==> src/rtl/bus_sync_fifo.sv <==
// Destination-side bus synchroniser: qualifies a source-domain enable through a flop chain,
// captures the crossed bus once per detected event and buffers it in a small valid/ready FIFO.
module bus_sync_fifo #(
    parameter int DATA_WIDTH  = 8,
    parameter int SYNC_STAGES = 2,
    parameter int DEPTH       = 2,
    parameter int TOGGLE_MODE = 0
) (
    input  logic                     dest_clk,
    input  logic                     dest_rst,
    input  logic [DATA_WIDTH-1:0]    unsync_bus,
    input  logic                     bus_enable,
    output logic [DATA_WIDTH-1:0]    sync_bus,
    output logic                     sync_valid,
    input  logic                     sync_ready,
    output logic                     enable_pulse_d,
    output logic                     ack_toggle,
    output logic                     overflow,
    input  logic                     clr_overflow,
    output logic [$clog2(DEPTH):0]   count
);

    localparam int PTR_W = $clog2(DEPTH);
    localparam logic [PTR_W:0] FULL_CNT = (PTR_W + 1)'(DEPTH);

    logic [SYNC_STAGES-1:0] sync;
    logic                   sync_d;
    logic                   sync_last;
    logic                   det_event;

    logic [DATA_WIDTH-1:0]  mem [DEPTH];
    logic [PTR_W-1:0]       wr_ptr;
    logic [PTR_W-1:0]       rd_ptr;
    logic                   full;
    logic                   pop;
    logic                   push;
    logic                   drop;

    always_ff @(posedge dest_clk or posedge dest_rst) begin
        if (dest_rst) begin
            sync   <= '0;
            sync_d <= 1'b0;
        end else begin
            sync   <= {sync[SYNC_STAGES-2:0], bus_enable};
            sync_d <= sync_last;
        end
    end

    assign sync_last = sync[SYNC_STAGES-1];

    generate
        if (TOGGLE_MODE != 0) begin : g_toggle
            assign det_event = sync_last ^ sync_d;
        end else begin : g_level
            assign det_event = sync_last & ~sync_d;
        end
    endgenerate

    // A pop on the capture edge frees the slot the new word needs, so full+pop still accepts.
    assign sync_valid = (count != '0);
    assign full       = (count == FULL_CNT);
    assign pop        = sync_valid & sync_ready;
    assign push       = det_event & (~full | pop);
    assign drop       = det_event & full & ~pop;

    always_ff @(posedge dest_clk or posedge dest_rst) begin
        if (dest_rst) begin
            wr_ptr         <= '0;
            rd_ptr         <= '0;
            count          <= '0;
            enable_pulse_d <= 1'b0;
            ack_toggle     <= 1'b0;
            overflow       <= 1'b0;
        end else begin
            enable_pulse_d <= det_event;
            if (push) begin
                wr_ptr     <= wr_ptr + 1'b1;
                ack_toggle <= ~ack_toggle;
            end
            if (pop) begin
                rd_ptr <= rd_ptr + 1'b1;
            end
            case ({push, pop})
                2'b10:   count <= count + 1'b1;
                2'b01:   count <= count - 1'b1;
                default: count <= count;
            endcase
            if (drop) begin
                overflow <= 1'b1;
            end else if (clr_overflow) begin
                overflow <= 1'b0;
            end
        end
    end

    // Storage is reset so the head reads zero after reset.
    always_ff @(posedge dest_clk or posedge dest_rst) begin
        if (dest_rst) begin
            for (int i = 0; i < DEPTH; i++) begin
                mem[i] <= '0;
            end
        end else if (push) begin
            mem[wr_ptr] <= unsync_bus;
        end
    end

    assign sync_bus = mem[rd_ptr];

endmodule

==> config.mk <==
export PLATFORM = ihp-sg13g2
export DESIGN_NAME = bus_sync_fifo
export DESIGN_NICKNAME = d
export VERILOG_FILES = /design/src/rtl/bus_sync_fifo.sv
export SDC_FILE = /design/constraint.sdc
export NUM_CORES = 1
export LEC_CHECK = 0
export ABC_AREA = 1
export BUFFER_PORTS_ARGS = -buffer_cell sg13g2_buf_2
export CAP_MARGIN = 10
export CORE_MARGIN = 20
export CORE_UTILIZATION = 48
export DETAILED_ROUTE_END_ITERATION = 7
export PLACE_DENSITY_LB_ADDON = 0.12
export SYNTH_ARGS = -nofsm -noshare
export SYNTH_HDL_FRONTEND = slang
export SYNTH_SLANG_ARGS = --single-unit
==> constraint.sdc <==
create_clock -name dest_clk -period 0.8 [get_ports dest_clk]
set_input_delay 0.04 -clock dest_clk [delete_from_list [all_inputs] [get_ports dest_clk]]
set_output_delay 0.04 -clock dest_clk [all_outputs]
set_load 0.02 [all_outputs]
**After elaboration in Yosys (flattened, before gate mapping)**

Index checks and enable logic that the tools add are counted.

- Register bits: 26
- Logic and storage cells: 45

- Bitwise logic cells: 12
- $add $sub $neg: 4
- Reduce and logical (&&, ||, !) cells: 4
- Equality and inequality tests: 3
- $lt $le $gt $ge: 3
- Muxes and demuxes: 9

Operators by type and width:

| operator | number |
|---|---|
| 8-bit two-way mux | 4 |
| 16-bit bitwise mux | 1 |
| 8-bit demux with 1-bit select | 1 |
| 2-bit nonzero test | 3 |
| 1-bit bitwise AND | 5 |
| 2-bit equality test, second input constant | 2 |
| 2-bit >= comparator, second input constant | 2 |
| 1-bit NOT | 4 |
| 1-bit NOT with 2-bit output | 2 |
| 2-bit case mux with 2 select lines | 1 |
| 1-bit adder, second input constant | 2 |
| 2-bit by 1-bit adder with 2-bit output, second input constant | 1 |
| 2-bit by 1-bit equality test with 1-bit output, second input constant | 1 |
| 2-bit by 1-bit < comparator with 1-bit output, second input constant | 1 |
| 1-bit two-way mux | 2 |
| 2-bit by 1-bit subtractor with 2-bit output, second input constant | 1 |
| 1-bit logical AND | 1 |
| 1-bit OR | 1 |

**Depth between registers and ports, before layout**

Gate-level depths: netlist of run 1.

- Depth after elaboration: 6
- Mapped depth: 7
- Mapped depth without buffers: 6

**Worst setup path before layout of run 1**

Ideal clock, no wire load.

- Path kind: register to register
- Start point: register count[0]
- End point: register mem[0] (netlist bit)
- Arrival: 712 ps
- Path buffers: 2
- Stages on the path, launching flop included: 8
- Setup slack: -31 ps
- Library setup time: 119 ps
- Path through: dfrbpq_1 -> inv_4 -> nand3_1 -> buf_4 -> nand3_1 -> buf_4 -> nand2_1 -> nand2_1

- Word-level cells in the longest chain between the ends: 4
- Elaborated cells between the ends (all ways): 6
- Classes of those cells: eq/ne (1); bitwise (4); reduce/logical (1)

RTL lines:

| item | line | RTL |
|---|---|---|
| from (decl) | 20 | `output logic [$clog2(DEPTH):0] count` |
| from (signal assigned) | 84 | `2'b10: count <= count + 1'b1;` |
| from (signal assigned) | 85 | `2'b01: count <= count - 1'b1;` |
| from (signal assigned) | 86 | `default: count <= count;` |
| 2-bit nonzero test or 2-bit equality test (tied branches) | 60, 61 |  |
| 1-bit bitwise AND or 1-bit NOT (tied branches) | 62, 63 |  |
| 1-bit OR * | 63 | `assign push = det_event & (~full \| pop);` |
| 1-bit bitwise AND * | 63 |  |
| to (signal, indexed assignment) | 103 | `mem[wr_ptr] <= unsync_bus;` |
| to (decl) | 31 | `logic [DATA_WIDTH-1:0] mem [DEPTH];` |

Mark *: on every way between the ends. The rest lies on a longest branch, timed or not.
A chain may end at the register's enable or synchronous reset.

**Worst setup path in the final report of run 1**

- Start point: register sync[1]
- End point: register count[0]

- Word-level cells in the longest chain between the ends: 4
- Elaborated cells between the ends (all ways): 6
- Classes of those cells: eq/ne (2); mux (1); bitwise (2); reduce/logical (1)

RTL lines:

| item | line | RTL |
|---|---|---|
| from (decl) | 26 | `logic [SYNC_STAGES-1:0] sync;` |
| from (signal assigned) | 44 | `sync <= {sync[SYNC_STAGES-2:0], bus_enable};` |
| 1-bit bitwise AND * | 55 | `assign det_event = sync_last & ~sync_d;` |
| 1-bit bitwise AND * | 63 |  |
| 2-bit by 1-bit equality test with 1-bit output or 2-bit equality test (tied branches) | 83 | `case ({push, pop})` |
| 2-bit case mux with 2 select lines or 2-bit nonzero test (tied branches) | n/a |  |

Marked as above.

==> results of run 1 <==
## cell usage in the layout (no fill, tap or decap), drive strengths merged
master	Yosys	layout
xnor2	3	3
buf	8	59
nand2b	1	1
nor2b	1	1
mux2	8	8
nand4	16	16
nand3	3	3
nor3	1	1
nor2	2	2
nand2	39	39
dfrbpq	26	26
o21ai	3	3
dlygate4sd3	0	3
a21oi	1	1
inv	7	9
## critical path, delay by kind of cell (launching register included)
family          cells  cell delay, ps
flops               1             200
compound gates      2              90
simple gates        2             200
buf+inv             2             220
## logic make-up (layout without fill, tap and decap cells)
group           after synthesis  after routing  share of synthesized area (%)
flops                        26             26                           57.6
compound gates                4              4                           1.64
xor+xnor                      3              3                           1.97
mux                           8              8                           6.57
buf+inv                      15             71                           7.72
simple gates                 63             63                           24.5
## how the worst min path moves through the flow
stage	to	slack, ps
2_1_floorplan	sync[0]	70
3_3_place_gp	sync[0]	130
3_5_place_dp	sync[0]	130
4_1_cts	mem[9]	6
5_1_grt	mem[8]	3
6_report	mem[9]	10
## power by group through the flow
stage	clock network [uW]	logic (uW)	registers (uW)
CTS	421	1200	2430
finish	413	1280	2440
detailed placement	0	1140	2460
global placement	0	1130	2440
floorplan	0	721	2430
global route	464	1400	2470
## registers in the layout, indices dropped and copies added, names as in the netlist
name and count:
ack_toggle 1, count 2, enable_pulse_d 1, mem 16, overflow 1, rd_ptr 1, sync 2, sync_d 1
wr_ptr 1
## per-stage QoR
stage | cell area [um2] | instances | setup slack (ps)
final | 2840 | 175 | -13.0
after global routing | 2840 | 175 | -84.7
after CTS | 2700 | 172 | -27.2
after detailed placement | 2530 | 158 | -20.7
after global placement | 2530 | 158 | 10.6
after floorplan | 2210 | 119 | 1.56
## cell usage after synthesis
cell type / count
nand2b_1: 1
o21ai_1: 3
nor2b_2: 1
mux2_1: 8
a21oi_1: 1
nor3_1: 1
nor2_1: 2
xnor2_1: 3
inv_4: 2
nand2_1: 36
inv_1: 5
dfrbpq_1: 26
nand3_1: 3
buf_1: 1
nand4_1: 16
buf_4: 4
nand2_2: 3
buf_8: 2
buf_2: 1
## area by class of cell
cell class | instances | area share, %
sequential | 26 | 45.0
multi-input combinational | 78 | 29.7
inverter | 7 | 1.85
clock inverter | 2 | 0.384
clock buffer | 6 | 1.85
timing repair buffer | 56 | 21.2
## per-layer routing
metal / up-vias / global-route usage (%)
Metal1: 530 / -
Metal4: 0 / 0
Metal2: 385 / 13.3
Metal3: 2 / 7.84
Metal5: - / 0
## what timing repair did
action                                  in CTS  in global routing
hold buffers                                 1                  2
setup buffers                                5                  1
pin swaps                                    1                  6
resized for setup                           16                 23
endpoints found under the setup margin      27                 30
endpoints found under the hold margin        1                  2
==> impl_metrics.toml, run 1 <==
[power]
p_comb_share_pct = 31.0
switching_share_pct = 25.0
ir_drop_v = 0.00924
p_int_uw = 3100
p_leak_uw = 0.109
clkPwrFrac_pct = 10.0
seqPwrFrac_pct = 59.0
power_uw = 4140
p_per_area_nw_per_um2 = 1460
netSwitchingPower_uw = 1030

[critical_path]
crit_path_cell_trace = "nor2b_2 -> buf_2 -> buf_2 -> a21oi_2 -> nand2_1 -> o21ai_1"
rr_worst_depth = 6
worst-path-max-fanout = 6
crit_type = "reg2reg"
worstSetupStartpointType = "register"
cp_common_cell = "buf_2"
cp.arrival_ps = 910
max_stage_delay_ps = 200
r2r-end = "count[0]"
crit_start = "sync[1]"
critPathCaptureType = "register"
cp.required_ps = 890
rr_startpoint = "sync[1]"
cp_slowest_cell = "dfrbpq_1"
crit_end = "count[0]"
ff2ff_setup_slack_ps = -10

[synthesis]
synth.distinct_cells = 19
syn-mean-instance-area_um2 = 18.6
synth_top_cell_area_share_pct = 57.6
synth_area_leaders = "dfrbpq_1, nand2_1, nand4_1"
ys_seq_area_share_pct = 57.6
yosysTopAreaCell = "dfrbpq_1"
yosysWarningCount = 1
synthesis.instances = 119
syn-num-nets = 132
ys_ff_latch = 26
netlist_area_um2 = 2210

[global_routing]
grt_max_degree = 9
grtUsageTotal_pct = 5.12
overflow = 0
first_global_vias = 1045
antenna_found_initial = 0
grt_pass1_wl_um = 6230

[sta]
finClkSkew_ps = 5.30
period_share_pct = 102
finalSetupTns_ps = -157
setup_violations = 20
whs_ps = 12.9
max_freq_ghz = 1.23
slew_violations = 0
rsz0062_at_grt = "true"
worst_slack_ps = -13.0
drv_fanout = 0
finalHoldViolCount = 0
period_needed_ps = 813
slew_headroom_pct = 92.0
max_slew.worst_pin.slew_ps = 201

[cts]
root_buffer = "buf_2"
cts_inserted_buffers = 5
clock_sinks = 26
clkTransAtPathRegs_ps = 80
cts_tree = "built"
cts_max_level = 2
clock_latency_ps = 200
ctsLongestPathBuffers = 2

[status]
status = "finished with violations"
violations = "setup timing"

[placement]
gp_congestion = 0.514
hpwl_um = 2930
numPortBuffers = 26

[route]
wl_metal4_um = 31
drtAntennaViolNets = 0
finalWirelength_um = 3870
metal2_length_um = 2250
route.metal3.wl_um = 1590
viasPerCell = 5.24
dr.pass1.iters = 4
drc = 0
routedWlPerCell_um = 22.1
highest_layer = "Metal4"
first_iter_violations = 40
num_vias = 917

[floorplanning]
ios = 27
num_rows = 17
die_area_um2 = 11600
tapCellCount = 0
initial_core_util_pct = 50.8
fp.dieH_um = 108
core_um2 = 4350
die_x_um = 108

[final_layout]
register_area_um2 = 1280
multi_input_area_um2 = 844
drive_gt1_share_pct = 45.1
utilization_pct = 65.2
antenna_cells = 0
final_nets = 187
syn_to_final_growth_pct = 28.4
nFillCells = 238

[hold_path]
hold-path-cell-count = 3
min_from = "unsync_bus[1]"
min-delay-path-class = "in2reg"

[flow_run]
drv_cap = 0
Note: power is estimated with default switching activity, not from simulation.
==> inputs of run 2 (changes only) <==
CORE_AREA = 20 20 83 86   (was unset)
CORE_MARGIN = unset   (was 20)
CORE_UTILIZATION = unset   (was 48)
DIE_AREA = 0 0 103 106   (was unset)
clock period = 1 ns   (was 0.8 ns; I/O delays follow)
==> impl_metrics.toml, run 2 (synthesized netlist as in run 1, its figures left out) <==
[placement]
pre_cts_ws_ps = 15.3
numPortBuffers = 26
hpwl_um = 3050
gp_congestion = 0.494

[critical_path]
ff2ff_setup_slack_ps = 90
crit_end = "ack_toggle"
crit_type = "reg2reg"
r2r-end = "ack_toggle"
worst-path-max-fanout = 6
cp.arrival_ps = 980
rr_worst_depth = 6
cp_common_cell = "buf_2"
rr_startpoint = "count[0]"
critPathCaptureType = "register"
cp.required_ps = 1070
crit_path_cell_trace = "inv_4 -> nand3_1 -> buf_2 -> buf_2 -> nand2_1 -> xnor2_1"
crit_start = "count[0]"
max_stage_delay_ps = 230
worstSetupStartpointType = "register"
cp_slowest_cell = "dfrbpq_2"

[floorplanning]
die_area_um2 = 10900
num_rows = 16
die_x_um = 103
core_um2 = 3770
initial_core_util_pct = 58.6
tapCellCount = 0
ios = 27
fp.dieH_um = 106

[power]
p_comb_share_pct = 27.9
p_int_uw = 2350
netSwitchingPower_uw = 782
power_uw = 3130
clkPwrFrac_pct = 10.2
switching_share_pct = 25.0
ir_drop_v = 0.00568
seqPwrFrac_pct = 62.0
p_per_area_nw_per_um2 = 1210
p_leak_uw = 0.0870

[route]
num_vias = 950
drtAntennaViolNets = 0
viasPerCell = 5.76
drc = 0
finalWirelength_um = 3950
wl_metal4_um = 105
highest_layer = "Metal4"
first_iter_violations = 37
dr.pass1.iters = 4
metal2_length_um = 2250
routedWlPerCell_um = 24.0
route.metal3.wl_um = 1590

[final_layout]
final_common_cell = "nand2_1"
register_area_um2 = 1280
nFillCells = 190
top_regs = "mem (16), count (2), sync (2)"
layout_common_cells = "nand2_1, buf_2, dfrbpq_1"
multi_input_area_um2 = 766
antenna_cells = 0
final_nets = 178
syn_to_final_growth_pct = 16.5
largest_reg_flops = 16
largest_register = "mem"
drive_gt1_share_pct = 26.7

[global_routing]
antenna_found_initial = 0
first_global_vias = 1013
grt_max_degree = 9
overflow = 0
grt_pass1_wl_um = 6410
grtUsageTotal_pct = 5.39

[sta]
worst_slack_ps = 86.7
max_freq_ghz = 1.09
rsz0062_at_grt = "false"
period_share_pct = 91.3
whs_ps = 21.4
setup_violations = 0
finalSetupTns_ps = 0
slew_violations = 0
drv_fanout = 0
slew_headroom_pct = 89.5
period_needed_ps = 913
max_slew.worst_pin.slew_ps = 264
finClkSkew_ps = 12.8
finalHoldViolCount = 0

[cts]
clock_sinks = 26
ctsLongestPathBuffers = 2
cts_max_level = 2
clkTransAtPathRegs_ps = 80
clock_latency_ps = 200
cts_tree = "built"
cts_inserted_buffers = 5
root_buffer = "buf_2"

[flow_run]
drv_cap = 0

[hold_path]
min-delay-path-class = "in2reg"

[status]
status = "complete, no violations"
run 2: changes by cell type in the layout (fill, tap and decap cells not counted), moves of 2 or more:
| cell | previous run | this run |
|---|---|---|
| nand2_1 | 17 | 36 |
| nand2_2 | 22 | 3 |
| buf_2 | 40 | 35 |
| buf_8 | 5 | 0 |
| buf_1 | 11 | 13 |
| inv_1 | 5 | 7 |
| inv_2 | 2 | 0 |
run 2: critical path, delay by kind of cell (launching register included):
| family | cells | cell delay [ps] |
|---|---|---|
| xor+xnor | 1 | 100 |
| buf+inv | 3 | 280 |
| flops | 1 | 230 |
| simple gates | 2 | 170 |
run 2: layer usage:
layer | vias up | GRT usage (%)
Metal5 | - | 0
Metal4 | 0 | 0.230
Metal3 | 24 | 7.87
Metal2 | 418 | 14.5
Metal1 | 508 | -
run 2: stage by stage:
| step | utilization, % | cell area [um2] | std cells |
|---|---|---|---|
| floorplan | - | 2210 | 119 |
| global placement | 64.8 | 2440 | 153 |
| detailed placement | 64.8 | 2440 | 153 |
| CTS | 66.9 | 2520 | 162 |
| global route | 68.2 | 2570 | 165 |
| finish | 68.2 | 2570 | 165 |
run 2: timing repair:
item | 4_1_cts | 5_1_grt
setup endpoints to repair | 4 | 19
resized for setup | 0 | 5
pin swaps | 0 | 1
setup buffers | 1 | 2
hold buffers | 1 | 1
hold endpoints to repair | 1 | 2
cloned | 0 | 0
run 2: worst min path at each step:
stage / startpoint / to / slack (ps) / depth (start not counted)
2_1_floorplan: bus_enable / sync[0] / 80 / 0
3_3_place_gp: bus_enable / sync[0] / 140 / 1
3_5_place_dp: bus_enable / sync[0] / 140 / 1
4_1_cts: unsync_bus[6] / mem[6] / 10 / 3
5_1_grt: unsync_bus[3] / mem[3] / 5 / 3
6_report: unsync_bus[5] / mem[13] / 20 / 3
run 2: final cells by class:
cell class,count,share of cell area [%]
Multi-Input combinational cell,78,29.7
Clock buffer,5,1.76
Sequential cell,26,49.5
Inverter,7,1.90
Timing Repair Buffer,47,16.6
Clock inverter,2,0.423
run 2: power by group through the flow:
stage / registers [uW] / logic (uW) / clock network, uW
final: 1940 / 873 / 318
after global routing: 1960 / 964 / 366
after CTS: 1940 / 871 / 324
after detailed placement: 1970 / 864 / 0
after global placement: 1960 / 840 / 0
after floorplan: 1950 / 577 / 0
==> inputs of run 3 (changes only) <==
PLACE_DENSITY = 0.95   (was unset)
PLACE_DENSITY_LB_ADDON = unset   (was 0.12)
SLEW_MARGIN = 0   (was unset)
==> impl_metrics.toml, run 3 (synthesized netlist as in run 1, its figures left out) <==
[route]
viasPerCell = 6.04
drc = 0
num_vias = 1002
drtAntennaViolNets = 0
routedWlPerCell_um = 25.2
finalWirelength_um = 4180
dr.pass1.iters = 4
first_iter_violations = 86

[sta]
max_freq_ghz = 1.08
slew_headroom_pct = 90.4
rsz0062_at_grt = "false"
setup_violations = 0
drv_fanout = 0
finalSetupTns_ps = 0
max_slew.worst_pin.slew_ps = 241
period_needed_ps = 927
slew_violations = 0
period_share_pct = 92.7
finalHoldViolCount = 0
finClkSkew_ps = 6.63

[power]
seqPwrFrac_pct = 63.1
p_int_uw = 2340
ir_drop_v = 0.00588
p_leak_uw = 0.0877
p_comb_share_pct = 26.6
clkPwrFrac_pct = 10.3
switching_share_pct = 25.5
p_per_area_nw_per_um2 = 1210
netSwitchingPower_uw = 801

[placement]
gp_congestion = 0.517
hpwl_um = 3310
place_area_um2 = 2450
numPortBuffers = 26

[critical_path]
cp.required_ps = 1100
cp_top_family = "buffers and inverters"
crit_type = "reg2reg"
ff2ff_setup_slack_ps = 70
crit_path_cell_trace = "inv_4 -> nand3_1 -> buf_2 -> buf_1 -> nand4_1 -> nand2_1"
max_stage_delay_ps = 230
rr_worst_depth = 6
cp_slowest_cell = "dfrbpq_2"
critPathCaptureType = "register"
cp.arrival_ps = 1020
r2r-end = "mem[4]"
worst-path-max-fanout = 7
worstSetupStartpointType = "register"
rr_startpoint = "count[0]"
cp.buffers_inverters = 3

[final_layout]
top_regs = "mem (16), count (2), sync (2)"
layout_common_cells = "nand2_1, buf_2, dfrbpq_1"
syn_to_final_growth_pct = 17.2
final_nets = 179
antenna_cells = 0
final_common_cell = "nand2_1"
largest_register = "mem"
drive_gt1_share_pct = 24.7
largest_reg_flops = 16
final_area_um2 = 2590

[floorplanning]
initial_core_util_pct = 58.6
tapCellCount = 0
ios = 27
core_um2 = 3770
fp.dieH_um = 106
num_rows = 16
die_x_um = 103
die_area_um2 = 10900

[hold_path]
hold-path-cell-count = 3
min-delay-path-class = "in2reg"
hold_end = "mem[5]"
min_from = "unsync_bus[5]"

[cts]
clock_sinks = 26
root_buffer = "buf_2"
ctsLongestPathBuffers = 2
cts_max_level = 2
cts_tree = "built"
clock_latency_ps = 210
clkTransAtPathRegs_ps = 80
cts_inserted_buffers = 5

[global_routing]
grtUsageTotal_pct = 5.78
antenna_found_initial = 0
first_global_vias = 1018
overflow = 0
grt_pass1_wl_um = 6710
grt_max_degree = 9

[flow_run]
drv_cap = 0

[status]
status = "complete, no violations"
[run 3: cell types whose count changed in the layout (fill, tap and decap cells not counted), sizes merged]
cell / before / now
buf: 50 / 49
dlygate4sd3: 2 / 4
[run 3: what timing repair did]
action	4_1_cts	5_1_grt
setup endpoints to repair	2	11
hold buffers	1	3
setup buffers	0	2
endpoints found under the hold margin	1	3
pin swaps	0	1
resized for setup	1	2
[run 3: per-layer routing]
layer	track usage, %	vias up	routed length (um)
Metal3	8.36	32	1740
Metal4	0.414	0	153
Metal5	0	-	0
Metal1	-	513	-
Metal2	15.5	457	2290
[run 3: layout make-up]
type,count,area (um2)
Multi-Input combinational cell,78,766
Inverter,7,49.0
Clock inverter,2,10.9
Timing Repair Buffer,48,441
Fill cell,188,1180
Clock buffer,5,45.4
Sequential cell,26,1280
[run 3: stage by stage]
| stage | utilization (%) | hold WS, ps | setup WS, ps | power [uW] | cells |
|---|---|---|---|---|---|
| 2_1_floorplan | - | 82.2 | 169 | 2520 | 119 |
| 4_1_cts | 66.8 | 8.15 | 13.5 | 3150 | 162 |
| 3_3_place_gp | 64.9 | 142 | 132 | 2790 | 154 |
| 5_1_grt | 68.6 | 8.00 | 2.23 | 3280 | 166 |
| 3_5_place_dp | 64.9 | 142 | 40.4 | 2840 | 154 |
| 6_report | 68.6 | 21.0 | 72.9 | 3140 | 166 |
[run 3: worst max-delay path by stage]
stage               slack (ps)           to  depth (start not counted)      from
finish                      70       mem[4]                          6  count[0]
global route                 2  sync_bus[0]                          3    rd_ptr
CTS                         10       mem[4]                          6  count[0]
detailed placement          40       mem[4]                          6  count[0]
global placement           130      mem[12]                          6  count[0]
floorplan                  170       mem[0]                          7  count[0]
[run 3: worst min-delay path: stages]
cell	delay, ps
buf_2	60
nand4_1	40
nand2_1	50
[run 3: power by group through the flow]
| stage | clock network, uW | registers [uW] | logic, uW |
|---|---|---|---|
| 2_1_floorplan | 0 | 1950 | 577 |
| 3_3_place_gp | 0 | 1990 | 796 |
| 3_5_place_dp | 0 | 2010 | 829 |
| 4_1_cts | 331 | 1980 | 834 |
| 5_1_grt | 366 | 2010 | 909 |
| 6_report | 322 | 1980 | 836 |
